[src/rtl/led_round_controller.sv]
// LED memory-game round sequencer: shows an LFSR-derived 3-bit pattern, opens a
// response window for the scorer, accumulates hits, and steps through rounds.
module led_round_controller #(
  parameter int unsigned SHOW_CYCLES = 50,
  parameter int unsigned RESP_CYCLES = 200,
  parameter int unsigned NUM_ROUNDS  = 10,
  parameter logic [7:0]  LFSR_SEED   = 8'hA5
) (
  input  logic       clk,
  input  logic       rst,
  input  logic       start,
  input  logic       Point,
  input  logic       valid,
  output logic [2:0] LED,
  output logic [7:0] score,
  output logic [3:0] round,
  output logic       busy,
  output logic       done
);

  typedef enum logic [2:0] {IDLE, SHOW, RESP, NEXT, DONE} state_e;

  localparam logic [15:0] SHOW_LAST  = 16'(SHOW_CYCLES - 1);
  localparam logic [15:0] RESP_LAST  = 16'(RESP_CYCLES - 1);
  localparam logic [3:0]  LAST_ROUND = 4'(NUM_ROUNDS);

  state_e      state_q, state_d;
  logic [7:0]  lfsr_q, lfsr_d;
  logic [2:0]  pat_q, pat_d;
  logic [2:0]  led_q, led_d;
  logic [7:0]  score_q, score_d;
  logic [3:0]  round_q, round_d;
  logic        busy_q, busy_d;
  logic        done_q, done_d;
  logic [15:0] cnt_q, cnt_d;
  logic [1:0]  rcnt_q, rcnt_d;
  logic [2:0]  captured;

  // Fibonacci LFSR x^8+x^6+x^5+x^4+1; an all-zero pattern would show nothing, so it maps to 001.
  assign lfsr_d   = {lfsr_q[6:0], lfsr_q[7] ^ lfsr_q[5] ^ lfsr_q[4] ^ lfsr_q[3]};
  assign captured = (lfsr_q[2:0] == 3'b000) ? 3'b001 : lfsr_q[2:0];

  always_comb begin
    // NOTE: every variable gets a default first so no path can leave one unassigned and infer a latch.
    state_d = state_q;
    pat_d   = pat_q;
    score_d = score_q;
    round_d = round_q;
    cnt_d   = cnt_q + 16'd1;
    rcnt_d  = rcnt_q;

    unique case (state_q)
      IDLE, DONE: begin
        if (start) begin
          state_d = SHOW;
          round_d = 4'd1;
          score_d = 8'd0;
          pat_d   = captured;
        end
      end
      SHOW: begin
        if (cnt_q == SHOW_LAST) state_d = RESP;
      end
      RESP: begin
        if (valid && rcnt_q != 2'd3) begin
          rcnt_d = rcnt_q + 2'd1;
          if (Point && score_q != 8'hFF) score_d = score_q + 8'd1;
          if (rcnt_q == 2'd2) state_d = NEXT;
        end
        if (cnt_q == RESP_LAST) state_d = NEXT;
      end
      NEXT: begin
        if (round_q == LAST_ROUND) begin
          state_d = DONE;
        end else begin
          state_d = SHOW;
          round_d = round_q + 4'd1;
          pat_d   = captured;
        end
      end
      default: state_d = IDLE;
    endcase

    // Every state entry starts its dwell and response counts from zero.
    if (state_d != state_q) begin
      cnt_d  = 16'd0;
      rcnt_d = 2'd0;
    end

    led_d  = (state_d == SHOW || state_d == RESP) ? pat_d : 3'b000;
    busy_d = (state_d == SHOW || state_d == RESP || state_d == NEXT);
    done_d = (state_d == DONE);
  end

  // NOTE: non-blocking assignments so every register samples pre-edge values regardless of statement order.
  always_ff @(posedge clk) begin
    if (!rst) begin
      state_q <= IDLE;
      lfsr_q  <= LFSR_SEED;
      pat_q   <= 3'b000;
      led_q   <= 3'b000;
      score_q <= 8'd0;
      round_q <= 4'd0;
      busy_q  <= 1'b0;
      done_q  <= 1'b0;
      cnt_q   <= 16'd0;
      rcnt_q  <= 2'd0;
    end else begin
      state_q <= state_d;
      lfsr_q  <= lfsr_d;
      pat_q   <= pat_d;
      led_q   <= led_d;
      score_q <= score_d;
      round_q <= round_d;
      busy_q  <= busy_d;
      done_q  <= done_d;
      cnt_q   <= cnt_d;
      rcnt_q  <= rcnt_d;
    end
  end

  assign LED   = led_q;
  assign score = score_q;
  assign round = round_q;
  assign busy  = busy_q;
  assign done  = done_q;

endmodule
[config.mk]
export PLATFORM = asap7
export DESIGN_NAME = led_round_controller
export DESIGN_NICKNAME = d
export VERILOG_FILES = /design/src/rtl/led_round_controller.sv
export SDC_FILE = /design/constraint.sdc
export NUM_CORES = 1
export LEC_CHECK = 0
export ABC_AREA = 0
export BUFFER_PORTS_ARGS = -buffer_cell BUFx2_ASAP7_75t_R
export CELL_PAD_IN_SITES_DETAIL_PLACEMENT = 0
export CELL_PAD_IN_SITES_GLOBAL_PLACEMENT = 1
export CORE_ASPECT_RATIO = 1.25
export CORE_UTILIZATION = 45
export CORNER = TC
export CTS_BUF_LIST = BUFx16f_ASAP7_75t_R
export CTS_CLUSTER_DIAMETER = 40
export DETAILED_ROUTE_END_ITERATION = 10
export PLACE_DENSITY_LB_ADDON = 0.1
export SLEW_MARGIN = 15
export SYNTH_ARGS = -nofsm -noshare
export SYNTH_HDL_FRONTEND = slang
export SYNTH_SLANG_ARGS = --single-unit
[constraint.sdc]
# times in ps, capacitances in fF
create_clock -name clk -period 1180 [get_ports clk]
set_clock_uncertainty 20 [all_clocks]
set_input_delay 59 -clock clk [delete_from_list [all_inputs] [get_ports clk]]
set_output_delay 59 -clock clk [all_outputs]
set_load 1 [all_outputs]
==> results.py <==
metrics = {
    "status": {
        "status": "complete, no violations",
    },
    "die": {
        "fp.dieArea_um2": 110,
        "io-pin-count": 22,
        "chipHeight_um": 11.5,
        "row_count": 34,
        "die_w_um": 9.57,
        "initial_utilization_pct": 46.7,
        "coreArea_um2": 68.9,
    },
    "synth": {
        "synth_nets": 249,
        "synth_xor_area_share_pct": 6.47,
        "synthSimpleGateAreaFrac_pct": 27.0,
        "synth_seq_area_share_pct": 43.5,
        "synth_area_leaders": "DFFHQNx1 43%, AND3x1 5.7%, AND4x1 5.4%",
        "yosys_warnings": 1,
        "synth_compound_area_share_pct": 16.0,
        "synth_area_leader_cell": "DFFHQNx1",
        "synth_comb_area_leader": "simple AND/OR/NAND/NOR gates",
        "postSynthCellCount": 244,
        "syn_avg_cell_area_um2": 0.132,
        "synthAdderAreaFrac_pct": 0,
        "syn_area_um2": 32.2,
        "synth_top_area_share_pct": 43.5,
        "yosys.cell_types.count": 27,
        "synth_seq_cells": 48,
    },
    "clocking": {
        "clock_latency_ps": 43,
        "numCtsBuffers": 5,
        "root_buffer": "BUFx16f",
        "htree_levels": 2,
        "postCtsSetupBuffers": 0,
        "tritoncts": "built",
        "clk_pin_slew_ps": 15,
        "cts.sinks": 48,
        "cts_max_path_buffers": 2,
        "ctsResizeCount": 0,
        "cts_hold_buf": 0,
    },
    "power": {
        "power.density_nw_per_um2": 3030,
        "p_leak_nw": 33.2,
        "vdd_ir_drop_max_v": 0.000895,
    },
    "detailed_routing": {
        "final_antenna_net_count": 0,
        "wl_m2_um": 200,
        "drc": 0,
        "first_iter_violations": 26,
        "routed_wl_um": 509,
        "firstDrtPassIters": 3,
        "vias": 2049,
        "drt-vias-per-instance": 6.21,
        "wl_m4_um": 25,
        "dr_wl_m3_um": 267,
        "post_drt_wl_per_cell_um": 1.54,
    },
    "sta": {
        "maxSlewViolCount": 0,
        "final.setup.tns_ps": 0,
        "fin_hold_ws_ps": 26.4,
        "max_slew_margin_pct": 69.4,
        "tightestPinTransition_ps": 98.0,
        "hold_violations": 0,
        "rsz0062_at_grt": "no",
        "max_freq_mhz": 2460,
        "fin_crit_sh_pct": 34.4,
        "setup_viol": 0,
        "period_minus_slack_ps": 406,
    },
    "worst_hold_path": {
        "hold_path_class": "register to register",
    },
    "place": {
        "gp_congestion": 0.519,
        "io_buffers": 21,
        "dp_hpwl_um": 365,
        "placed_cells": 322,
    },
    "worst_setup_path": {
        "crit_path_end_kind": "register",
        "cp_max_fo": 6,
        "required_ps": 1189,
        "crit_type": "register to register",
        "arrival_ps": 415,
        "slowest_stage": "DFFHQNx1",
        "max_stage_delay_ps": 71,
        "path_cells": "OR4x1, OR5x1, OR5x1, OR4x1, XOR2x2, AND3x2",
        "startpoint_type": "register",
    },
    "finish": {
        "drive_above_1_share_pct": 29.4,
        "multi_input_area_um2": 15.9,
        "final-instance-count-excl-fill": 330,
        "register_area_um2": 14.0,
        "fin_nets": 266,
        "mostFrequentLayoutCells": "48 x DFFHQNx1, 34 x INVx1, 21 x AND3x1, 21 x BUFx2, 17 x AND4x1",
        "antenna_cells": 0,
        "layout.cells.most_common": "DFFHQNx1",
        "fill_cells": 377,
        "area_delta_synth_final_pct": 14.8,
    },
    "global_routing": {
        "overflow": 0,
        "grt_pass1_wl_um": 852,
        "grt_pass1_vias": 2034,
        "grt_usage_pct": 5.97,
        "grt_max_degree": 22,
    },
    "flow_run": {
        "drv_cap": 0,
    },
}
==> registers in the layout, summed over array words and instances, names as in the netlist <==
name     flops
busy         1
score        8
pat_q        3
rcnt_q       2
state_q      3
lfsr_q       8
LED          3
cnt_q       16
round        4
==> synthesized netlist by cell type <==
| cell | instances |
|---|---|
| OR3x1 | 9 |
| AO22x1 | 1 |
| AND2x2 | 10 |
| AO21x1 | 8 |
| OR4x1 | 5 |
| AOI21x1 | 1 |
| AND3x2 | 1 |
| AND5x1 | 2 |
| BUFx2 | 11 |
| NOR2x1 | 11 |
| NAND2x1 | 10 |
| OA211x2 | 6 |
| AO221x1 | 1 |
| XOR2x2 | 10 |
| AOI211x1 | 3 |
| OA221x2 | 1 |
| OR5x1 | 3 |
| INVx1 | 34 |
| OA21x2 | 14 |
| OAI21x1 | 9 |
| OR2x2 | 3 |
| AND3x1 | 21 |
| XNOR2x2 | 3 |
| NAND3x1 | 1 |
| AND4x1 | 17 |
| AO32x1 | 1 |
| DFFHQNx1 | 48 |
==> area by class of cell <==
cell class                      count  area share, %
Clock inverter                      3           1.26
Multi-Input combinational cell    151           43.0
Sequential cell                    48           37.8
Timing Repair Buffer               21           4.14
Tap cell                           68           5.36
Inverter                           34           4.02
Clock buffer                        5           4.34
==> through the flow <==
| stage | power [mW] | utilization (%) | cell area, um^2 | setup slack [ps] |
|---|---|---|---|---|
| floorplan | 0.0616 | - | 32.2 | 787 |
| global placement | 0.0628 | 50.7 | 34.9 | 776 |
| detailed placement | 0.0628 | 50.7 | 34.9 | 773 |
| CTS | 0.113 | 53.7 | 37.0 | 777 |
| global route | 0.114 | 53.7 | 37.0 | 766 |
| finish | 0.112 | 53.7 | 37.0 | 774 |
==> critical path, delay by kind of cell, from the launching register on <==
kind	cells	cell delay [ps]
xor gates and xnor gates	1	35
DFF	1	71
and+or+nand+nor	5	265
==> path summary, 6_finish.rpt <==
check                        from                   end  slack (ps)  cells after the start
max           cnt_q[0]$_SDFF_PP0_  cnt_q[15]$_SDFF_PP0_         774                      6
min reg2reg  lfsr_q[6]$_SDFF_PN0_  lfsr_q[7]$_SDFF_PN1_          26                      1
max reg2reg   cnt_q[0]$_SDFF_PP0_  cnt_q[15]$_SDFF_PP0_         774                      6
min          lfsr_q[6]$_SDFF_PN0_  lfsr_q[7]$_SDFF_PN1_          26                      1
==> cells by family (layout without fill, tap and decap cells) <==
family	count (synthesis)	in the layout
buffers and inverters	45	63
flip-flops	48	48
AO/OA/AOI/OAI	45	45
AND/OR/NAND/NOR	93	93
XOR/XNOR	13	13
==> power breakdown <==
group	switching (mW)	total, mW	internal [mW]
clock network	0.0199	0.0505	0.0306
logic	0.00505	0.00910	0.00403
registers	0.00157	0.0523	0.0507
==> per-layer routing <==
metal	vias to the layer above	GRT usage (%)	part of all wire, %
M7	-	0	0
M6	0	0	0
M5	0	1.97	3.1
M4	18	2.10	4.9
M3	55	12.6	52
M2	1104	12.2	39
M1	872	-	-
Note: power is estimated with default switching activity, not from simulation.
